The PDK used here is IHP SG13G2 with a modified .lib file: the timing, capacitance and power values were changed, while the .lef, .gds and wire RC files are unchanged. All results below are for the modified .lib, and differ from what the original PDK gives.

<file path="src/rtl/elevator_scan_ctrl.sv">
// elevator_scan_ctrl: single-car SCAN controller. Hall and car calls are
// latched into pending registers and served in the current travel direction.
// The car reverses only when nothing is pending ahead of it.
//
// state       | meaning
// ------------+--------------------------------------------------------
// S_IDLE      | parked with door closed, direction STOP
// S_DOOR_OPEN | door open at currentFloor, dwell timer running
// S_MOVING    | travelling, one floor per CLK_DELAY_MOVE cycles
module elevator_scan_ctrl #(
   parameter int FLOORS         = 7,
   parameter int CLK_DELAY_OPEN = 500000000,
   parameter int CLK_DELAY_MOVE = 1000000000
) (
   input  logic              clk_i,
   input  logic              reset_i,
   input  logic [FLOORS-1:0] hallUp_i,
   input  logic [FLOORS-1:0] hallDown_i,
   input  logic [FLOORS-1:0] carCall_i,
   input  logic              doorHold_i,
   output logic [3:0]        currentFloor_o,
   output logic [1:0]        direction_o,
   output logic              doorState_o,
   output logic              move_o,
   output logic [FLOORS-1:0] pendingUp_o,
   output logic [FLOORS-1:0] pendingDown_o,
   output logic [FLOORS-1:0] pendingCar_o
);

   typedef enum logic [1:0] {
      S_IDLE      = 2'd0,
      S_DOOR_OPEN = 2'd1,
      S_MOVING    = 2'd2
   } state_t;

   localparam logic [1:0]        DIR_STOP = 2'b00;
   localparam logic [1:0]        DIR_UP   = 2'b10;
   localparam logic [1:0]        DIR_DOWN = 2'b01;
   localparam logic [31:0]       OPEN_TC  = 32'(CLK_DELAY_OPEN - 1);
   localparam logic [31:0]       MOVE_TC  = 32'(CLK_DELAY_MOVE - 1);
   localparam logic [3:0]        TOP_FLR  = 4'(FLOORS);
   // top floor has no up call, bottom floor has no down call
   localparam logic [FLOORS-1:0] UP_OK    = {1'b0, {(FLOORS-1){1'b1}}};
   localparam logic [FLOORS-1:0] DN_OK    = {{(FLOORS-1){1'b1}}, 1'b0};

   function automatic logic [FLOORS-1:0] floor_bit(input logic [3:0] fl);
      logic [FLOORS-1:0] m;
      m = '0;
      for (int i = 0; i < FLOORS; i++) begin
         if (int'(fl) == i + 1) m[i] = 1'b1;
      end
      return m;
   endfunction

   function automatic logic any_above(input logic [FLOORS-1:0] v, input logic [3:0] fl);
      logic r;
      r = 1'b0;
      for (int i = 0; i < FLOORS; i++) begin
         if (i + 1 > int'(fl)) r = r | v[i];
      end
      return r;
   endfunction

   function automatic logic any_below(input logic [FLOORS-1:0] v, input logic [3:0] fl);
      logic r;
      r = 1'b0;
      for (int i = 0; i < FLOORS; i++) begin
         if (i + 1 < int'(fl)) r = r | v[i];
      end
      return r;
   endfunction

   // keep going while work remains ahead, else turn around, else stop;
   // a parked car prefers UP
   function automatic logic [1:0] pick_dir(input logic [1:0] cur, input logic a, input logic b);
      logic [1:0] d;
      if (cur == DIR_DOWN) d = b ? DIR_DOWN : (a ? DIR_UP : DIR_STOP);
      else                 d = a ? DIR_UP   : (b ? DIR_DOWN : DIR_STOP);
      return d;
   endfunction

   state_t            state_q, state_d;
   logic [3:0]        floor_q, floor_d;
   logic [1:0]        dir_q, dir_d;
   logic [31:0]       timer_q, timer_d;
   logic [FLOORS-1:0] pend_up_q, pend_up_d;
   logic [FLOORS-1:0] pend_dn_q, pend_dn_d;
   logic [FLOORS-1:0] pend_car_q, pend_car_d;

   logic [FLOORS-1:0] up_in, dn_in, all_q, cur_bit, next_bit;
   logic [FLOORS-1:0] clr_up, clr_dn, clr_car, abs_up, abs_dn, abs_car;
   logic [3:0]        next_floor;
   logic [1:0]        new_dir;
   logic              above, below, ahead_nf, hit_car, hit_dir, hit_opp, reversal;

   assign up_in      = hallUp_i & UP_OK;
   assign dn_in      = hallDown_i & DN_OK;
   assign all_q      = pend_up_q | pend_dn_q | pend_car_q;
   assign cur_bit    = floor_bit(floor_q);
   assign above      = any_above(all_q, floor_q);
   assign below      = any_below(all_q, floor_q);
   assign next_floor = (dir_q == DIR_DOWN) ? floor_q - 4'd1 : floor_q + 4'd1;
   assign next_bit   = floor_bit(next_floor);
   assign ahead_nf   = (dir_q == DIR_UP) ? any_above(all_q, next_floor)
                                         : any_below(all_q, next_floor);
   assign hit_car    = |(pend_car_q & next_bit);
   assign hit_dir    = |(((dir_q == DIR_UP) ? pend_up_q : pend_dn_q) & next_bit);
   assign hit_opp    = |(((dir_q == DIR_UP) ? pend_dn_q : pend_up_q) & next_bit);
   assign reversal   = hit_opp & ~ahead_nf & ~hit_dir;

   // state, position, timer and pending registers
   always_ff @(posedge clk_i) begin
      if (reset_i) begin
         state_q    <= S_IDLE;
         floor_q    <= 4'd1;
         dir_q      <= DIR_STOP;
         timer_q    <= '0;
         pend_up_q  <= '0;
         pend_dn_q  <= '0;
         pend_car_q <= '0;
      end else begin
         state_q    <= state_d;
         floor_q    <= floor_d;
         dir_q      <= dir_d;
         timer_q    <= timer_d;
         pend_up_q  <= pend_up_d;
         pend_dn_q  <= pend_dn_d;
         pend_car_q <= pend_car_d;
      end
   end

   // next-state, timer and request clear/latch decisions
   always_comb begin
      state_d = state_q;
      floor_d = floor_q;
      dir_d   = dir_q;
      timer_d = timer_q;
      clr_up  = '0;
      clr_dn  = '0;
      clr_car = '0;
      abs_up  = '0;
      abs_dn  = '0;
      abs_car = '0;
      new_dir = DIR_STOP;
      case (state_q)
         S_IDLE: begin
            timer_d = '0;
            dir_d   = DIR_STOP;
            if (|(all_q & cur_bit)) begin
               state_d = S_DOOR_OPEN;
               clr_car = cur_bit;
               if (|(pend_up_q & cur_bit)) begin
                  clr_up = cur_bit;
                  dir_d  = DIR_UP;
               end else if (|(pend_dn_q & cur_bit)) begin
                  clr_dn = cur_bit;
                  dir_d  = DIR_DOWN;
               end else begin
                  // car call only: face away from the end stop
                  dir_d = (floor_q == TOP_FLR) ? DIR_DOWN : DIR_UP;
               end
            end else if (above || below) begin
               state_d = S_MOVING;
               dir_d   = pick_dir(DIR_STOP, above, below);
            end
         end
         S_MOVING: begin
            if (timer_q == MOVE_TC) begin
               timer_d = '0;
               floor_d = next_floor;
               if (hit_car || hit_dir || !ahead_nf) begin
                  state_d = S_DOOR_OPEN;
                  clr_car = next_bit;
                  if (dir_q == DIR_UP) clr_up = next_bit;
                  else                 clr_dn = next_bit;
                  if (reversal) begin
                     if (dir_q == DIR_UP) begin
                        clr_dn = next_bit;
                        dir_d  = DIR_DOWN;
                     end else begin
                        clr_up = next_bit;
                        dir_d  = DIR_UP;
                     end
                  end
               end
            end else begin
               timer_d = timer_q + 32'd1;
            end
         end
         S_DOOR_OPEN: begin
            // a press for the floor being served just extends the dwell
            abs_car = carCall_i & cur_bit;
            if (dir_q == DIR_UP)   abs_up = up_in & cur_bit;
            if (dir_q == DIR_DOWN) abs_dn = dn_in & cur_bit;
            if (doorHold_i || (|{abs_car, abs_up, abs_dn})) begin
               timer_d = '0;
            end else if (timer_q == OPEN_TC) begin
               timer_d = '0;
               new_dir = pick_dir(dir_q, above, below);
               dir_d   = new_dir;
               state_d = (new_dir == DIR_STOP) ? S_IDLE : S_MOVING;
            end else begin
               timer_d = timer_q + 32'd1;
            end
         end
         default: begin
            state_d = S_IDLE;
            dir_d   = DIR_STOP;
            timer_d = '0;
         end
      endcase
      pend_up_d  = (pend_up_q  & ~clr_up)  | (up_in     & ~abs_up);
      pend_dn_d  = (pend_dn_q  & ~clr_dn)  | (dn_in     & ~abs_dn);
      pend_car_d = (pend_car_q & ~clr_car) | (carCall_i & ~abs_car);
   end

   assign currentFloor_o = floor_q;
   assign direction_o    = dir_q;
   assign doorState_o    = (state_q == S_DOOR_OPEN);
   assign move_o         = (state_q == S_MOVING);
   assign pendingUp_o    = pend_up_q;
   assign pendingDown_o  = pend_dn_q;
   assign pendingCar_o   = pend_car_q;

endmodule

</file>
<file path="config.mk">
export PLATFORM = ihp-sg13g2
export DESIGN_NAME = elevator_scan_ctrl
export DESIGN_NICKNAME = d
export VERILOG_FILES = /design/src/rtl/elevator_scan_ctrl.sv
export SDC_FILE = /design/constraint.sdc
export NUM_CORES = 1
export LEC_CHECK = 0
export ABC_CLOCK_PERIOD_IN_PS = 3350
export BUFFER_PORTS_ARGS = -buffer_cell sg13g2_buf_2
export CORE_MARGIN = 20
export CORE_UTILIZATION = 23
export DETAILED_ROUTE_END_ITERATION = 6
export LIB_FILES = /design/modified/sg13g2_stdcell_typ_1p20V_25C.lib
export PLACE_DENSITY_LB_ADDON = 0.2
export SKIP_LAST_GASP = 1
export SLEW_MARGIN = 25
export SYNTH_ARGS = -nofsm -noshare
export SYNTH_HDL_FRONTEND = slang
export SYNTH_SLANG_ARGS = --single-unit
</file>
<file path="constraint.sdc">
create_clock -name clk_i -period 3.35 [get_ports clk_i]
set_clock_uncertainty 0.15 [all_clocks]
set_input_delay 0.335 -clock clk_i [delete_from_list [all_inputs] [get_ports clk_i]]
set_output_delay 0.335 -clock clk_i [all_outputs]
set_load 0.005 [all_outputs]
</file>
<file path="ihp-sg13g2_excerpts/config.mk">
# From ihp-sg13g2/config.mk (excerpt)
# The design's config.mk overrides what is set with ?=.
export DONT_USE_CELLS += \
sg13g2_lgcp_1 \
sg13g2_sighold \
sg13g2_slgcp_1 \
sg13g2_dfrbp_2
export IO_PLACER_V ?= Metal2
export IO_PLACER_H ?= Metal3
export CORE_MARGIN ?= 17.5
export PLACE_DENSITY ?= 0.65
export MIN_ROUTING_LAYER    ?= Metal2
export MAX_ROUTING_LAYER    ?= Metal5
</file>
<file path="ihp-sg13g2_excerpts/tech.lef">
# From ihp-sg13g2/lef/sg13g2_tech.lef (excerpt)
LAYER Metal2
  TYPE ROUTING ;
  DIRECTION VERTICAL ;
  PITCH 0.48 ;
  WIDTH 0.20 ;
END Metal2
LAYER Metal3
  TYPE ROUTING ;
  DIRECTION HORIZONTAL ;
  PITCH 0.42 ;
  WIDTH 0.20 ;
END Metal3
LAYER Metal4
  TYPE ROUTING ;
  DIRECTION VERTICAL ;
  PITCH 0.48 ;
  WIDTH 0.20 ;
END Metal4
LAYER Metal5
  TYPE ROUTING ;
  DIRECTION HORIZONTAL ;
  PITCH 0.42 ;
  WIDTH 0.20 ;
END Metal5
# From ihp-sg13g2/lef/sg13g2_stdcell.lef (excerpt)
SITE CoreSite
  CLASS CORE ;
  SIZE 0.48 BY 3.78 ;
END CoreSite
</file>
<file path="ihp-sg13g2_excerpts/setRC.tcl">
# From ihp-sg13g2/setRC.tcl (excerpt)
# kohm/um and pF/um, for estimates until the routed wires are extracted.
set_layer_rc -layer Metal2 -resistance 2.53519E-03 -capacitance 1.69121E-04
set_layer_rc -layer Metal3 -resistance 1.54329E-03 -capacitance 1.82832E-04
set_layer_rc -layer Metal4 -resistance 6.31424E-04 -capacitance 1.66454E-04
set_layer_rc -layer Metal5 -resistance 6.84051E-04 -capacitance 8.57431E-05
set_wire_rc -signal -resistance 2.07259E-03 -capacitance 1.73072E-04
set_wire_rc -clock -resistance 2.48603E-03 -capacitance 1.44812E-04
</file>
<file path="ihp-sg13g2_excerpts/modified/cells.lib">
/* modified .lib: these are not the original PDK's values */
/* Excerpt of the modified library that the flow read. Cells: for some kinds of gate, the type with
   the most total area after synthesis of the first run. It also covers part of the worst setup path
   after layout of the first run. Delay tables are given for some arcs of that path, cut to the rows
   and columns near its slews and loads. Of an arc's conditions, only those that set its delay on
   the path are kept. Further tables are examples, with their first few index points only. Other
   cells, attributes and tables are omitted. */
/* /design/modified/sg13g2_stdcell_typ_1p20V_25C.lib (modified) */
library (sg13g2_stdcell_typ_1p20V_25C) {
  delay_model : table_lookup;
  capacitive_load_unit (1,pf);
  leakage_power_unit : "1pW";
  time_unit : "1ns";
  voltage_unit : "1V";
  input_threshold_pct_fall : 50;
  input_threshold_pct_rise : 50;
  nom_voltage : 1.2;
  output_threshold_pct_fall : 50;
  output_threshold_pct_rise : 50;
  slew_lower_threshold_pct_fall : 20;
  slew_lower_threshold_pct_rise : 20;
  slew_upper_threshold_pct_fall : 80;
  slew_upper_threshold_pct_rise : 80;
  power_lut_template (POWER_7x7ds1) {
    variable_1 : input_transition_time;
    variable_2 : total_output_net_capacitance;
  }
  lu_table_template (TIMING_DELAY_7x7ds1) {
    variable_1 : input_net_transition;
    variable_2 : total_output_net_capacitance;
  }
  power_lut_template (passive_POWER_7x1ds1) {
    variable_1 : input_transition_time;
  }
  cell (sg13g2_a221oi_1) {
    area : 14.5152;
    cell_leakage_power : 86.8208;
    pin (Y) {
      direction : "output";
      function : "!((A1*A2)+(B1*B2)+C1)";
      max_capacitance : 0.3;
      timing () {
        related_pin : "B1";
        timing_sense : negative_unate;
        timing_type : combinational;
        when : "(A1 * !A2 * B2 * !C1)";
        cell_rise (TIMING_DELAY_7x7ds1) {
          index_1 ("0.0186, 0.0966");
          index_2 ("0.001, 0.0234, 0.039");
          values ( \
            "0.158423, 0.491745, 0.720086", \
            "0.202694, 0.541077, 0.770409" \
          );
        }
      }
    }
    pin (A1) {
      direction : "input";
      capacitance : 0.00302588;
    }
    pin (A2) {
      direction : "input";
      capacitance : 0.00306252;
    }
    pin (B1) {
      direction : "input";
      capacitance : 0.00298302;
    }
    pin (B2) {
      direction : "input";
      capacitance : 0.003081;
    }
    pin (C1) {
      direction : "input";
      capacitance : 0.00291302;
    }
  }
  cell (sg13g2_and2_1) {
    area : 9.072;
    cell_leakage_power : 96.327;
    pin (X) {
      direction : "output";
      function : "(A*B)";
      max_capacitance : 0.3;
      timing () {
        related_pin : "A";
        timing_sense : positive_unate;
        timing_type : combinational;
        cell_rise (TIMING_DELAY_7x7ds1) {
          index_1 ("0.0186, 0.0966, 0.174");
          index_2 ("0.001, 0.0234");
          values ( \
            "0.106076, 0.216131", \
            "0.15758, 0.269192", \
            "0.191378, 0.304312" \
          );
        }
      }
    }
    pin (A) {
      direction : "input";
      capacitance : 0.00216118;
    }
    pin (B) {
      direction : "input";
      capacitance : 0.0021557;
    }
  }
  cell (sg13g2_buf_1) {
    area : 7.2576;
    cell_leakage_power : 91.5631;
    pin (X) {
      direction : "output";
      function : "A";
      max_capacitance : 0.3;
    }
    pin (A) {
      direction : "input";
      capacitance : 0.00199178;
    }
  }
  cell (sg13g2_buf_2) {
    area : 9.072;
    pin (X) {
      direction : "output";
      function : "A";
      max_capacitance : 0.6;
      timing () {
        related_pin : "A";
        timing_sense : positive_unate;
        timing_type : combinational;
        cell_fall (TIMING_DELAY_7x7ds1) {
          index_1 ("0.0186, 0.0966");
          index_2 ("0.001, 0.0468");
          values ( \
            "0.0683734, 0.137276", \
            "0.109008, 0.179367" \
          );
        }
      }
    }
    pin (A) {
      direction : "input";
      capacitance : 0.00230495;
    }
  }
  cell (sg13g2_dfrbpq_1) {
    area : 48.9888;
    cell_leakage_power : 311.415;
    pin (Q) {
      direction : "output";
      function : "IQ";
      max_capacitance : 0.3;
      timing () {
        related_pin : "CLK";
        timing_sense : non_unate;
        timing_type : rising_edge;
        cell_rise (TIMING_DELAY_7x7ds1) {
          index_1 ("0.0186, 0.0966, 0.174");
          index_2 ("0.001, 0.0234, 0.039");
          values ( \
            "0.161001, 0.228203, 0.272818", \
            "0.199699, 0.267493, 0.312228", \
            "0.226139, 0.293807, 0.338531" \
          );
        }
      }
    }
    pin (CLK) {
      direction : "input";
      capacitance : 0.00204956;
      internal_power () {
        rise_power (passive_POWER_7x1ds1) {
          index_1 ("0.0186, 0.0966, 0.174");
          values ( \
            "0.0124829, 0.0120464, 0.0120762" \
          );
        }
      }
    }
    pin (D) {
      direction : "input";
      capacitance : 0.00105052;
    }
    pin (RESET_B) {
      direction : "input";
      capacitance : 0.00376413;
    }
    ff (IQ,IQN) {
      clear : "RESET_B'";
      clocked_on : "CLK";
      next_state : "D";
    }
  }
  cell (sg13g2_inv_1) {
    area : 5.4432;
    cell_leakage_power : 28.9815;
    pin (Y) {
      direction : "output";
      function : "!(A)";
      max_capacitance : 0.3;
      timing () {
        related_pin : "A";
        timing_sense : negative_unate;
        timing_type : combinational;
        cell_rise (TIMING_DELAY_7x7ds1) {
          index_1 ("0.0186, 0.0966, 0.174");
          index_2 ("0.001, 0.0234");
          values ( \
            "0.0275567, 0.113762", \
            "0.0533768, 0.170688", \
            "0.0662755, 0.21578" \
          );
        }
      }
    }
    pin (A) {
      direction : "input";
      capacitance : 0.00289612;
    }
  }
  cell (sg13g2_mux2_1) {
    area : 18.144;
    cell_leakage_power : 162.584;
    pin (X) {
      direction : "output";
      function : "(!S*A0)+(S*A1)";
      max_capacitance : 0.3;
      timing () {
        related_pin : "S";
        timing_sense : negative_unate;
        timing_type : combinational;
        when : "(A0 * !A1)";
        cell_fall (TIMING_DELAY_7x7ds1) {
          index_1 ("0.174, 0.3294");
          index_2 ("0.001, 0.0234, 0.039");
          values ( \
            "0.371071, 0.497574, 0.567458", \
            "0.429661, 0.556345, 0.626037" \
          );
        }
      }
    }
    pin (A0) {
      direction : "input";
      capacitance : 0.00189077;
    }
    pin (A1) {
      direction : "input";
      capacitance : 0.00196153;
    }
    pin (S) {
      direction : "input";
      capacitance : 0.00343421;
    }
  }
  cell (sg13g2_nand2_1) {
    area : 7.2576;
    cell_leakage_power : 68.2463;
    pin (Y) {
      direction : "output";
      function : "!(A*B)";
      max_capacitance : 0.3;
      internal_power () {
        related_pin : "B";
        rise_power (POWER_7x7ds1) {
          index_1 ("0.0186, 0.0966");
          index_2 ("0.001, 0.0234, 0.039");
          values ( \
            "0.00214833, 0.00231082, 0.00228364", \
            "0.00198032, 0.00216089, 0.00216662" \
          );
        }
      }
    }
    pin (A) {
      direction : "input";
      capacitance : 0.00207787;
    }
    pin (B) {
      direction : "input";
      capacitance : 0.00214425;
    }
  }
  cell (sg13g2_nand4_1) {
    area : 10.8864;
    pin (Y) {
      direction : "output";
      function : "!(A*B*C*D)";
      max_capacitance : 0.3;
      timing () {
        related_pin : "B";
        timing_sense : negative_unate;
        timing_type : combinational;
        cell_fall (TIMING_DELAY_7x7ds1) {
          index_1 ("0.0966, 0.174, 0.3294");
          index_2 ("0.001, 0.0234");
          values ( \
            "0.156338, 0.452772", \
            "0.186013, 0.501668", \
            "0.22889, 0.590593" \
          );
        }
      }
    }
    pin (A) {
      direction : "input";
      capacitance : 0.00206714;
    }
    pin (B) {
      direction : "input";
      capacitance : 0.00216744;
    }
    pin (C) {
      direction : "input";
      capacitance : 0.00218093;
    }
    pin (D) {
      direction : "input";
      capacitance : 0.00215952;
    }
  }
  cell (sg13g2_nor2_1) {
    area : 7.2576;
    cell_leakage_power : 44.7787;
    pin (Y) {
      direction : "output";
      function : "!(A+B)";
      max_capacitance : 0.3;
      internal_power () {
        related_pin : "B";
        rise_power (POWER_7x7ds1) {
          index_1 ("0.0186, 0.0966");
          index_2 ("0.001, 0.0234, 0.039");
          values ( \
            "0.00341378, 0.00405229, 0.00405612", \
            "0.00328629, 0.00366519, 0.00371947" \
          );
        }
      }
    }
    pin (A) {
      direction : "input";
      capacitance : 0.00215888;
    }
    pin (B) {
      direction : "input";
      capacitance : 0.00207253;
    }
  }
  cell (sg13g2_nor2b_2) {
    area : 12.7008;
    pin (Y) {
      direction : "output";
      function : "!(A+!B_N)";
      max_capacitance : 0.6;
      timing () {
        related_pin : "B_N";
        timing_sense : positive_unate;
        timing_type : combinational;
        cell_rise (TIMING_DELAY_7x7ds1) {
          index_1 ("0.0186, 0.0966");
          index_2 ("0.001, 0.0468, 0.078");
          values ( \
            "0.105267, 0.286736, 0.407065", \
            "0.156223, 0.33785, 0.458561" \
          );
        }
      }
    }
    pin (A) {
      direction : "input";
      capacitance : 0.00402687;
    }
    pin (B_N) {
      direction : "input";
      capacitance : 0.00190313;
    }
  }
  cell (sg13g2_o21ai_1) {
    area : 9.072;
    cell_leakage_power : 88.648;
    pin (Y) {
      direction : "output";
      function : "!((A1+A2)*B1)";
      max_capacitance : 0.3;
      timing () {
        related_pin : "A1";
        timing_sense : negative_unate;
        timing_type : combinational;
        cell_rise (TIMING_DELAY_7x7ds1) {
          index_1 ("0.174, 0.3294");
          index_2 ("0.001, 0.0234");
          values ( \
            "0.199297, 0.496589", \
            "0.245315, 0.585412" \
          );
        }
      }
    }
    pin (A1) {
      direction : "input";
      capacitance : 0.00242752;
    }
    pin (A2) {
      direction : "input";
      capacitance : 0.00240523;
    }
    pin (B1) {
      direction : "input";
      capacitance : 0.00231093;
    }
  }
  cell (sg13g2_or2_1) {
    area : 9.072;
    cell_leakage_power : 52.8517;
    pin (X) {
      direction : "output";
      function : "(A+B)";
      max_capacitance : 0.3;
      timing () {
        related_pin : "A";
        timing_sense : positive_unate;
        timing_type : combinational;
        cell_rise (TIMING_DELAY_7x7ds1) {
          index_1 ("0.0186, 0.0966");
          index_2 ("0.001, 0.0234, 0.039");
          values ( \
            "0.065949, 0.143139, 0.193956", \
            "0.109431, 0.187233, 0.238111" \
          );
        }
      }
    }
    pin (A) {
      direction : "input";
      capacitance : 0.00209844;
    }
    pin (B) {
      direction : "input";
      capacitance : 0.00195255;
    }
  }
  cell (sg13g2_tiehi) {
    area : 7.2576;
    cell_leakage_power : 49.3562;
    pin (L_HI) {
      direction : "output";
      function : "1";
    }
  }
  cell (sg13g2_xnor2_1) {
    area : 14.5152;
    cell_leakage_power : 114.913;
    pin (Y) {
      direction : "output";
      function : "!(A^B)";
      max_capacitance : 0.3;
      timing () {
        related_pin : "A";
        timing_sense : non_unate;
        timing_type : combinational;
        cell_rise (TIMING_DELAY_7x7ds1) {
          index_1 ("0.0186, 0.0966");
          index_2 ("0.001, 0.0234");
          values ( \
            "0.0957371, 0.32809", \
            "0.144211, 0.384706" \
          );
        }
      }
    }
    pin (A) {
      direction : "input";
      capacitance : 0.00427256;
    }
    pin (B) {
      direction : "input";
      capacitance : 0.00386712;
    }
  }
}
</file>
(results with the modified .lib)
* After elaboration in Yosys (flattened, before gate mapping) *
Cells that the tools add are included.

storage, ports and cells
  register bits = 61
  bits in latches = 0
  memories kept = 0
  memory bits (writable) = 0
  ROM bits = 0
  output and inout bits = 29

cells by class
  multiply operators = 0
  mux-type cells = 106
  order comparisons = 28
  reduce and logical (&&, ||, !) cells = 17
  equal/unequal tests = 27
  div/mod/pow operators = 0
  bitwise gates (word level) = 54
  add/subtract/negate cells = 3
  shifts and indexed selects = 0

operator list
  operator                 count
  $mux W7                  27
  $mux W32                 3
  $and A7 B7 Y7            13
  $pmux W32 S2             1
  $mux W2                  25
  $mux W1                  44
  $not A7 Y7               6
  $pmux W7 S2              3
  $reduce_or A7 Y1         6
  $or A7 B7 Y7             5
  $add A32 B1 Y32 const B  1
  $eq A32 B29 Y1 const B   1
  $eq A32 B30 Y1 const B   1
  $eq A4 B4 Y1 const B     8
  $gt A3 B4 Y1 const A     8
  $lt A3 B4 Y1 const A     8
  $or A1 B1 Y1             24
  $reduce_or A21 Y1        1
  $eq A4 B3 Y1 const B     5
  $gt A2 B4 Y1 const A     4
  $lt A2 B4 Y1 const A     4
  $and A6 B7 Y7            2
  $pmux W2 S3              2
  $reduce_and A5 Y1        2
  other kinds (17)         31

* Depth between registers and ports, before layout *
Gate-level depths: netlist of the first run.

  depth in word-level cells = 27
  mapped depth = 13

* Least setup slack after synthesis of the first run *
Ideal clock, no wire load.

  path type = reg2reg
  start = register dir_q[0], in the netlist direction_o[0]
  end = register pend_dn_q[1], in the netlist pendingDown_o[1]
  buffers on the path = 3
  slack = 0.736 ns
  arrival time = 2.303 ns
  required time = 3.039 ns
  cell stages (with the launch flop) = 13
  cells stage by stage = dfrbpq_1 > nor2b_2 > buf_8 > mux2_1 > buf_4 > a221oi_1 > nand3_1 > o21ai_1 > o21ai_1 > a221oi_1 > buf_2 > nor2_2 > a221oi_1

on the way
  word-level cells in the longest chain between the ends = 27

RTL lines
  element                                       RTL line  source
  from (decl)                                   84        logic [1:0] dir_q, dir_d;
  from (signal assigned)                        124       dir_q <= dir_d;
  $eq A2 B1 Y1                                  102, 194
  $mux W4                                       102       assign next_floor = (dir_q == DIR_DOWN) ? floor_q - 4'd1 : floor_q + 4'd1;
  $lt A1 B4 Y1 or $gt A1 B4 Y1 (tied branches)  68, 59
  $mux W1, on equally long branches             68, 59
  $or A1 B1 Y1, on equally long branches        68, 59
  $mux W1, on equally long branches             68, 59
  $or A1 B1 Y1, on equally long branches        68, 59
  $mux W1, on equally long branches             68, 59
  [10 not listed]                               -
  $and A1 B1 Y1 (2 in a row)                    109       assign reversal = hit_opp & ~ahead_nf & ~hit_dir;
  $mux W7                                       176       if (reversal) begin
  $mux W7                                       171       if (hit_car || hit_dir || !ahead_nf) begin
  $mux W7                                       168       if (timer_q == MOVE_TC) begin
  $pmux W7 S2                                   145       case (state_q)
  $not A7 Y7                                    213       pend_dn_d = (pend_dn_q & ~clr_dn) | (dn_in & ~abs_dn);
  $and A7 B7 Y7                                 213
  $or A7 B7 Y7 (*)                              213
  to (signal assigned)                          127       pend_dn_q <= pend_dn_d;
  to (decl)                                     87        logic [FLOORS-1:0] pend_dn_q, pend_dn_d;

Mark *: on every way between the ends. The rest lies on a longest branch, timed or not. The select of a mux whose other input is x is not followed.
A chain may end at the register's enable or synchronous reset.

* Worst setup path after layout of the first run *
  start = register dir_q[0], in the netlist direction_o[0]
  end = register pend_dn_q[2], in the netlist pendingDown_o[2]

The elaborated chain is that of the path after synthesis.

* Use of the excerpt's cells after synthesis of the first run *
instances and area
  cell type                      count  area of all instances (um^2)
  dfrbpq_1                       61     2988.3
  nor2_1                         85     616.9
  nand2_1                        66     479.0
  o21ai_1                        46     417.3
  xnor2_1                        24     348.4
  mux2_1                         17     308.4
  a221oi_1                       20     290.3
  buf_1                          37     268.5
  and2_1                         18     163.3
  nand4_1                        11     119.8
  or2_1                          13     117.9
  inv_1                          21     114.3
  buf_2                          9      81.6
  nor2b_2                        1      12.7
  tiehi                          1      7.3
  types not in the excerpt (20)  230    2437.8
  all cells                      660    8771.9

* Cell delays on the worst setup path of the routed design of the first run *
Loads are pin plus wire capacitance. Wire resistance can move a delay away from a plain table lookup.

launch
  path type = reg2reg
  launch clock arrival = 0.3133 ns

arc by arc
  cell type  arc     transitions  wire delay to the input (ns)  input slew (ns)  load (pF)  arc delay (ns)  arrival at the output (ns)
  dfrbpq_1   CLK->Q  rise->rise   0.0000                        0.0294           0.0063     0.1822          0.4955
  nor2b_2    B_N->Y  rise->rise   0.0000                        0.0372           0.0292     0.2287          0.7242
  mux2_1     S->X    rise->fall   0.0009                        0.1857           0.0055     0.4008          1.1259
  buf_2      A->X    fall->fall   0.0000                        0.0800           0.0184     0.1268          1.2528
  a22oi_1    B2->Y   fall->rise   0.0004                        0.0464           0.0110     0.1973          1.4504
  nand4_1    B->Y    rise->fall   0.0001                        0.2369           0.0044     0.2537          1.7043
  o21ai_1    A1->Y   fall->rise   0.0001                        0.2370           0.0046     0.2678          1.9722
  o21ai_1    B1->Y   rise->fall   0.0000                        0.1991           0.0112     0.2268          2.1990
  a221oi_1   A2->Y   fall->rise   0.0001                        0.1820           0.0084     0.3956          2.5947
  buf_1      A->X    rise->rise   0.0001                        0.2871           0.0051     0.1540          2.7488
  nor2_2     A->Y    rise->fall   0.0000                        0.0445           0.0099     0.0601          2.8090
  buf_8      A->X    fall->fall   0.0001                        0.0829           0.0339     0.1177          2.9268
  a221oi_1   B1->Y   fall->rise   0.0015                        0.0330           0.0049     0.2248          3.1531
  buf_2      A->X    rise->rise   0.0001                        0.2159           0.0082     0.1554          3.3086

at the end point
  arrival time = 3.3087 ns
  required time = 3.3962 ns
  slack = 0.0875 ns

(results with the modified .lib)
==> impl_metrics.csv, run 1 <==
group,metric,value,unit
floorplan,pin_count,53,
worst_setup_path,critPathKind,"reg -> reg",
logic_synthesis,synthTopCellsByArea,"dfrbpq_1 34%, nor2_1 7.0%, nand2_1 5.5%",
placement,place_hpwl,20460,um
pwr,netSwitchingFraction,20.53,%
final_layout,layout-drive-gt1-share,11.15,%
floorplan,chipWidth,235.3,um
timing,rsz0062_at_grt,"yes",
timing,drv_fanout,1,
route,viasPerCell,6.289,
placement,dpl_worst_slack,-0.1057,ns
logic_synthesis,ys_ff_latch,61,
pwr,vdd_drop_max,3761,uV
global_route,antenna_found_initial,0,
logic_synthesis,synth.top_cell.area_share,34.07,%
logic_synthesis,yosysWarnings,1,
timing,hold-worst-slack,0.1130,ns
timing,relSlewSlack,73.37,%
pwr,seqPwrFrac,40.2,%
floorplan,core.rowCount,50,
timing,slew_violations,0,
global_route,grt_pass1_wl,37520,um
outcome,outcome,"finished with violations",
route,routed_wl,25620,um
global_route,grt_max_degree,17,
timing,setup_violations,0,
pwr,p_int,0.002398,W
logic_synthesis,synth.distinct_cells,35,
global_route,gr-total-overflow,0,
floorplan,initial_core_util,23.82,%
clocking,clk_pin_slew,0.03,ns
logic_synthesis,synth_top_cells_by_count,"85 x nor2_1, 66 x nand2_1, 61 x dfrbpq_1, 46 x o21ai_1, 40 x nand3_1",
pwr,power.share.clock,39.3,%
logic_synthesis,synth.largest_area_cell,"dfrbpq_1",
pwr,pwr-share-comb,20.5,%
final_layout,areaGrowthSynthToFinish,23.37,%
floorplan,dieArea,55370,sq um
logic_synthesis,netlist_area,8773,sq um
final_layout,diodes,0,
worst_setup_path,cp-end-kind,"flip-flop",
timing,fmax,306.5,MHz
global_route,grt_pass1_vias,5237,
worst_setup_path,critPathSlowestCell,"mux2_1",
route,via_count,5302,
route,avgRoutedWirePerCell,30.39,um
worst_setup_path,critPathMaxStageDelay,0.40,ns
floorplan,core,36830,sq um
logic_synthesis,syn_avg_cell_area,13.29,sq um
route,drc_errors,0,
worst_hold_path,hp-class,"in -> reg",
route,antenna_left,0,
clocking,clockRootBuffer,"buf_8",
worst_setup_path,startpoint_type,"flip-flop",
timing,max_slew.worst_pin.slew,0.6678,ns
clocking,holdBufCountCts,0,
logic_synthesis,yosysMostFrequentCell,"nor2_1",
placement,place.gp.congestion,0.4935,
run,cap_violations,0,
placement,portBuffers,50,
floorplan,n_tap_cell,0,
final_layout,layout.nets,866,
logic_synthesis,ys_seq_area_share,34.07,%
worst_setup_path,cp.arrival,3.31,ns
clocking,insertion_delay,0.32,ns
clocking,cts_tree,"built",
clocking,cts_buffers,17,
pwr,powerDensity,278.9,nW/um^2
clocking,clkSinkCount,61,
global_route,grtUsageTotal,6.119,%
pwr,power.switching,0.0006197,W
route,dr.pass1.iters,4,
final_layout,utilization,29.38,%
clocking,htreeDepth,4,
route,first_iter_violations,326,
worst_setup_path,cp_max_fo,5,
worst_setup_path,critPathRequiredTime,3.40,ns
logic_synthesis,syn_inst,660,
timing,fin_ws,0.08752,ns
clocking,cts_buffer_depth,2,
pwr,p_leak,1384,nW
worst_setup_path,worstPathCellList,"nor2b_2, mux2_1, buf_2, a22oi_1, nand4_1, o21ai_1, o21ai_1, a221oi_1, buf_1, nor2_2, buf_8, a221oi_1, buf_2",
timing,hold_violations,0,
outcome,violations,"fanout limit",
floorplan,dieHeight,235.3,um
logic_synthesis,synth_ff_type,"dfrbpq_1",
timing,period_needed,3.262,ns
timing,final.period_utilization,97.39,%
timing,timing.setup.tns,0,ns
## state kept, by name, indices dropped and copies added (netlist names)
register and count:
currentFloor_o 4, direction_o 2, state_q 2, pendingUp_o 7, pendingDown_o 7, timer_q 32
pendingCar_o 7
## stage by stage
stage	std cells	cell area [sq um]	total power, W
6_report	843	10820	0.003019
5_1_grt	843	10820	0.003141
4_1_cts	816	10580	0.003001
3_5_place_dp	796	9794	0.001797
3_3_place_gp	796	9794	0.001802
2_1_floorplan	720	9208	0.001584
## cell usage in the layout (no fill, tap or decap), types with 2 or more instances in the layout
master / count
nor2b_1: 17
and3_1: 6
a21oi_1: 27
nand2b_1: 17
or3_1: 7
nor2b_2: 2
nand4_1: 11
nand2b_2: 2
nand3_1: 40
nand3b_1: 4
a21o_1: 12
mux2_1: 17
buf_1: 92
xnor2_1: 24
a22oi_1: 19
xor2_1: 14
inv_1: 21
buf_16: 16
buf_2: 64
nor3_1: 30
tiehi: 61
and2_1: 18
nor2_1: 85
and4_1: 6
buf_8: 3
nor3_2: 2
dfrbpq_1: 60
nor4_1: 16
nand2_1: 66
a221oi_1: 20
o21ai_1: 46
or2_1: 12
## critical path: cells and delay by family, from the launching register on
kind,cells,cell delay [ns]
buffers and inverters,4,0.56
multiplexers,1,0.40
flip-flops,1,0.18
AND/OR/NAND/NOR,3,0.54
AO/OA/AOI/OAI,5,1.32
## final timing paths
kind,to,startpoint,slack (ns),cells after the start
min,pendingUp_o[1],hallUp_i[1],0.11,3
min reg2reg,timer_q[0],timer_q[0],0.17,1
max,pendingDown_o[2],direction_o[0],0.09,13
max reg2reg,pendingDown_o[2],direction_o[0],0.09,13
## per-layer routing
metal	GRT usage (%)	routed length (um)
Metal5	0	4
Metal4	0.1029	1058
Metal3	10.18	11800
Metal2	14.66	12760
## cell type report
cell class	count	area, sq um
clock buffers	20	776.6
multi-input cells	525	5231
inverters	21	114.3
repair buffers	155	1268
fillers	2593	26010
tie cells	61	442.7
flip-flops and latches	61	2990
## cell families after synthesis
group	count (synthesis)	share of synthesized area, %
AOI/OAI and AO/OA	125	15.11
xor gates and xnor gates	38	6.288
and+or+nand+nor	345	34.44
muxes	17	3.516
buffers and inverters	73	6.495
DFF	61	34.07
other	1	0.08274
## what timing repair did
action | in CTS | in global routing
endpoints found under the setup margin | 3 | 19
setup buffers | 0 | 29
hold endpoints to repair | 0 | 0
pin swaps | 0 | 17
resized for setup | 1 | 10
## power by group through the flow
stage	registers, W	clock network [W]	logic, W
3_5_place_dp	0.00122	0	0.000573
4_1_cts	0.00121	0.00121	0.000578
2_1_floorplan	0.00120	0	0.000381
3_3_place_gp	0.00122	0	0.000579
5_1_grt	0.00122	0.00124	0.000681
6_report	0.00121	0.00119	0.000619
No activity file was read; power rests on OpenSTA's default activity.
==> run 2, diff against run 1 <==
--- a/config.mk
+++ b/config.mk
@@ -5,7 +5,7 @@
 export SDC_FILE = /design/constraint.sdc
 export NUM_CORES = 1
 export LEC_CHECK = 0
-export ABC_CLOCK_PERIOD_IN_PS = 3350
+export ABC_CLOCK_PERIOD_IN_PS = 4000
 export BUFFER_PORTS_ARGS = -buffer_cell sg13g2_buf_2
 export CORE_MARGIN = 20
 export CORE_UTILIZATION = 23
==> constraint.sdc (replaced) <==
create_clock -name clk_i -period 4 [get_ports clk_i]
set_clock_uncertainty 0.15 [all_clocks]
set_input_delay 0.4 -clock clk_i [delete_from_list [all_inputs] [get_ports clk_i]]
set_output_delay 0.4 -clock clk_i [all_outputs]
set_load 0.005 [all_outputs]
(results with the modified .lib)
==> impl_metrics.csv, run 2 (synthesis results as in run 1) <==
group,metric,value,unit
clocking,cts_tree,"built",
floorplan,dieHeight,235.3,um
pwr,p_leak,1403,nW
route,via_count,5017,
clocking,cts_setup_buffers,0,
final_layout,final_common_cell,"nor2_1",
worst_hold_path,hp-class,"reg -> reg",
global_route,grtUsageTotal,6.052,%
final_layout,areaGrowthSynthToFinish,17.95,%
worst_setup_path,reg2reg_slack,0.60,ns
worst_setup_path,critPathKind,"reg -> reg",
timing,timing.setup.tns,0,ns
worst_setup_path,worstPathCellList,"nor2b_2, mux2_1, a221oi_1, nand3_1, o21ai_1, o21ai_1, a221oi_1, nor2_2, a221oi_1",
route,avgRoutedWirePerCell,31.32,um
run,cap_violations,0,
route,routed_wl,24680,um
route,viasPerCell,6.367,
worst_setup_path,critPathRequiredTime,3.99,ns
worst_setup_path,startpoint_type,"flip-flop",
timing,rsz0062_at_grt,"no",
timing,fmax,294.5,MHz
worst_setup_path,path_common_cell,"a221oi_1",
timing,period_needed,3.395,ns
pwr,powerDensity,239.2,nW/um^2
timing,max_slew.worst_pin.slew,0.4781,ns
clocking,cts_buffers,17,
clocking,holdBufCountCts,0,
floorplan,chipWidth,235.3,um
timing,final.period_utilization,84.89,%
clocking,cts_resized,0,
final_layout,layout-drive-gt1-share,9.645,%
global_route,grt_pass1_wl,37100,um
final_layout,final_cell_mix,"85 x nor2_1, 66 x nand2_1, 61 x dfrbpq_1, 61 x tiehi, 54 x buf_2",
timing,hold_violations,0,
final_layout,largest_reg_flops,32,
floorplan,pin_count,53,
final_layout,nFillCells,2614,
worst_setup_path,cp.arrival,3.38,ns
worst_setup_path,reg2reg_from,"direction_o[0]",
placement,portBuffers,50,
clocking,htreeDepth,4,
worst_hold_path,min-delay-start,"timer_q[0]",
final_layout,largest-register,"timer_q",
clocking,clockRootBuffer,"buf_8",
timing,slew_violations,0,
route,first_iter_violations,263,
route,dr.pass1.iters,4,
worst_setup_path,cp_top_family,"compound AO/OA/AOI/OAI gates",
clocking,clkSinkCount,61,
floorplan,core,36830,sq um
worst_setup_path,crit_start,"direction_o[0]",
global_route,grt_max_degree,17,
worst_setup_path,critPathSlowestCell,"mux2_1",
worst_setup_path,cp_max_fo,7,
clocking,insertion_delay,0.32,ns
pwr,vdd_drop_max,3781,uV
outcome,outcome,"finished with violations",
route,drc_errors,0,
pwr,total_power,0.002475,W
floorplan,n_tap_cell,0,
route,antenna_left,0,
timing,drv_fanout,1,
floorplan,core.rowCount,50,
clocking,clk_pin_slew,0.03,ns
global_route,gr-total-overflow,0,
global_route,grt_pass1_vias,5185,
timing,relSlewSlack,80.93,%
outcome,violations,"fanout limit",
worst_setup_path,path_buf_inv,0,
timing,setup_violations,0,
placement,place.gp.congestion,0.4904,
global_route,antenna_found_initial,0,
final_layout,diodes,0,
worst_setup_path,critPathMaxStageDelay,0.54,ns
final_layout,layout.nets,811,
clocking,cts_buffer_depth,2,
placement,place_hpwl,20060,um
floorplan,dieArea,55370,sq um
floorplan,initial_core_util,23.82,%
worst_setup_path,cp-end-kind,"flip-flop",
[run 2: cell count changes in the layout (fill, tap and decap cells not counted), sizes merged]
cell | previous run | this run
buf | 175 | 120
[run 2: area by class of cell]
type	instances	area (sq um)	area share, %
inverter	21	114.3	1.105
tie	61	442.7	4.278
multi-input combinational	525	5207	50.32
timing repair buffer	100	818.3	7.908
sequential	61	2988	28.88
clock buffer	20	776.6	7.505
[run 2: worst paths after layout]
| check | cells after the start | to |
|---|---|---|
| worst max-delay path | 9 | pendingDown_o[3] |
| worst min-delay path | 1 | timer_q[0] |
| worst max register to register | 9 | pendingDown_o[3] |
| worst min register to register | 1 | timer_q[0] |
[run 2: per-stage QoR]
step / util, % / instance area (sq um) / setup slack (ns) / hold WS (ns) / cells
floorplan: - / 9208 / 1.386 / 0.1349 / 720
global placement: 25.99 / 9571 / 0.6560 / 0.1624 / 768
detailed placement: 25.99 / 9571 / 0.6332 / 0.1643 / 768
CTS: 28.09 / 10350 / 0.6164 / 0.1657 / 788
global route: 28.09 / 10350 / 0.3258 / 0.1735 / 788
finish: 28.09 / 10350 / 0.6046 / 0.1742 / 788
[run 2: worst register-to-register path: stages, from the launching register on]
cell,delay (ns)
dfrbpq_1,0.22
nor2b_2,0.28
mux2_1,0.54
a221oi_1,0.46
nand3_1,0.29
o21ai_1,0.14
o21ai_1,0.21
a221oi_1,0.39
nor2_2,0.24
a221oi_1,0.31
[run 2: routing by layer]
metal   vias to the layer above  track usage (%)  routed length, um
Metal5                        -                0                 74
Metal4                        6           0.1029               1076
Metal3                      152            10.06              11300
Metal2                     2317            14.52              12230
Metal1                     2542                -                  -
[run 2: report_power, final]
group	total, W	internal, W	switching (W)
clock	0.000991	0.000783	0.000207
combinational	0.000467	0.000203	0.000264
sequential	0.00102	0.000984	0.0000328
==> run 3, diff against run 2 <==
--- a/config.mk
+++ b/config.mk
@@ -5,7 +5,7 @@
 export SDC_FILE = /design/constraint.sdc
 export NUM_CORES = 1
 export LEC_CHECK = 0
-export ABC_CLOCK_PERIOD_IN_PS = 4000
+export ABC_CLOCK_PERIOD_IN_PS = 3000
 export BUFFER_PORTS_ARGS = -buffer_cell sg13g2_buf_2
 export CORE_MARGIN = 20
 export CORE_UTILIZATION = 23
==> constraint.sdc (replaced) <==
create_clock -name clk_i -period 3 [get_ports clk_i]
set_clock_uncertainty 0.15 [all_clocks]
set_input_delay 0.3 -clock clk_i [delete_from_list [all_inputs] [get_ports clk_i]]
set_output_delay 0.3 -clock clk_i [all_outputs]
set_load 0.005 [all_outputs]
(results with the modified .lib)
==> impl_metrics.csv, run 3 (synthesis results as in run 1) <==
group,metric,value,unit
outcome,outcome,"finished with violations",
outcome,violations,"fanout limit",
global_route,antenna_found_initial,0,
worst_setup_path,path_depth,15,
final_layout,nFillCells,2559,
route,routed_wl,25680,um
global_route,grt_pass1_vias,5320,
route,antenna_left,0,
timing,relSlewSlack,80.37,%
worst_setup_path,critPathKind,"reg -> reg",
final_layout,largest-register,"timer_q",
final_layout,final_common_cell,"buf_1",
worst_setup_path,reg2reg_from,"direction_o[0]",
route,drc_errors,0,
final_layout,instances_no_fill,878,
timing,final.period_utilization,98.15,%
route,dr.pass1.iters,5,
clocking,clockRootBuffer,"buf_8",
global_route,gr-total-overflow,0,
timing,max_slew.worst_pin.slew,0.4922,ns
timing,fmax,339.6,MHz
worst_setup_path,cp_top_family,"compound AO/OA/AOI/OAI gates",
floorplan,dieHeight,235.3,um
pwr,total_power,0.003472,W
worst_setup_path,worstPathCellList,"nor2b_2, mux2_2, buf_1, a22oi_1, buf_2, nand4_1, o21ai_1, o21ai_1, a221oi_1, buf_2, buf_1, buf_8, buf_8, nor3_1, nor3_2",
timing,drv_fanout,1,
worst_setup_path,critPathSlowestCell,"mux2_2",
route,viasPerCell,5.999,
worst_setup_path,reg2reg_slack,0.06,ns
worst_hold_path,hp-class,"in -> reg",
floorplan,initial_core_util,23.82,%
floorplan,core,36830,sq um
pwr,vdd_drop_max,5025,uV
route,dr_wl_metal3,11710,um
route,route.metal4.wl,973,um
clocking,htreeDepth,4,
timing,hold_violations,0,
route,avgRoutedWirePerCell,29.25,um
worst_setup_path,critPathRequiredTime,3.02,ns
final_layout,areaGrowthSynthToFinish,28.89,%
global_route,grt_max_degree,17,
placement,portBuffers,50,
worst_setup_path,reg2reg_to,"pendingCar_o[0]",
clocking,clk_pin_slew,0.03,ns
floorplan,dieArea,55370,sq um
placement,place_hpwl,20920,um
floorplan,pin_count,53,
worst_setup_path,ff2ff_path_depth,15,
worst_setup_path,critPathMaxStageDelay,0.42,ns
worst_setup_path,startpoint_type,"flip-flop",
clocking,cts_tree,"built",
pwr,powerDensity,307.1,nW/um^2
clocking,cts_buffer_depth,2,
worst_setup_path,cp-end-kind,"flip-flop",
final_layout,largest_reg_flops,32,
placement,place.gp.congestion,0.4756,
placement,dp.cells,846,
clocking,clkSinkCount,61,
clocking,cts_buffers,17,
timing,slew_violations,0,
final_layout,final_cell_mix,"100 x buf_1, 84 x nor2_1, 83 x buf_2",
final_layout,utilization,30.70,%
timing,setup_violations,0,
final_layout,layout.nets,901,
pwr,p_leak,1366,nW
route,via_count,5267,
floorplan,n_tap_cell,0,
worst_setup_path,path_buf_inv,6,
floorplan,chipWidth,235.3,um
worst_setup_path,cp_max_fo,4,
final_layout,layout-drive-gt1-share,14.92,%
worst_setup_path,cp.arrival,2.97,ns
global_route,grtUsageTotal,6.153,%
global_route,grt_pass1_wl,37530,um
timing,rsz0062_at_grt,"yes",
route,first_iter_violations,315,
route,wl_metal2,12990,um
clocking,insertion_delay,0.32,ns
worst_setup_path,crit_start,"direction_o[0]",
worst_setup_path,critPathCapture,"pendingCar_o[0]",
floorplan,core.rowCount,50,
final_layout,diodes,0,
run,cap_violations,0,
timing,period_needed,2.944,ns
[run 3: changes by cell type in the layout (fill, tap and decap cells not counted), moves of 3 or more]
| cell | before | now |
|---|---|---|
| a21oi_1 | 27 | 23 |
| a21oi_2 | 1 | 5 |
| buf_1 | 49 | 100 |
| buf_2 | 54 | 83 |
| buf_8 | 1 | 11 |
| nor4_1 | 16 | 13 |
| nor4_2 | 0 | 3 |
[run 3: routing by layer]
| metal | share of wire, % | up-vias | global-route usage [%] |
|---|---|---|---|
| Metal1 | - | 2711 | - |
| Metal2 | 51 | 2423 | 14.49 |
| Metal3 | 46 | 133 | 10.46 |
| Metal4 | 3.8 | 0 | 0.07916 |
| Metal5 | 0 | - | 0 |
[run 3: through the flow]
step	instance area (sq um)	TNS [ns]	hold slack, ns	setup slack [ns]
2_1_floorplan	9208	0	0.1349	0.3859
3_3_place_gp	10240	-0.1406	0.1598	-0.06827
3_5_place_dp	10240	-0.1474	0.1647	-0.06003
4_1_cts	11040	0	0.05899	0.005672
5_1_grt	11310	-0.8755	0.05568	-0.1214
6_report	11310	0	0.08324	0.05556
[run 3: what timing repair did]
action	4_1_cts	5_1_grt
endpoints found under the hold margin	0	0
setup buffers	2	12
hold buffers	0	0
pin swaps	2	31
gates resized for setup	1	30
endpoints found under the setup margin	7	23
[run 3: how the worst min path moves through the flow]
| stage | from | end | cells after the start |
|---|---|---|---|
| 4_1_cts | hallUp_i[3] | pendingUp_o[3] | 3 |
| 2_1_floorplan | timer_q[0] | timer_q[0] | 1 |
| 6_report | hallUp_i[3] | pendingUp_o[3] | 3 |
| 3_5_place_dp | timer_q[0] | timer_q[0] | 1 |
| 5_1_grt | hallUp_i[3] | pendingUp_o[3] | 3 |
| 3_3_place_gp | timer_q[0] | timer_q[0] | 1 |
[run 3: cell type report]
type,count,area (sq um),share of cell area [%]
Clock buffer,20,776.6,6.868
Inverter,21,114.3,1.011
Multi-Input combinational cell,525,5294,46.82
Sequential cell,61,2992,26.46
Tie cell,61,442.7,3.915
Timing Repair Buffer,190,1687,14.92
[run 3: where the power goes]
group          internal [W]  total (W)  switching, W
logic              0.000401   0.000790      0.000390
registers           0.00131    0.00135     0.0000420
clock network       0.00104    0.00133      0.000282
total               0.00276    0.00347      0.000713
[run 3: tightest hold or removal path, stage by stage]
cell	delay, ns
buf_2	0.07
nand3_1	0.06
o21ai_1	0.08
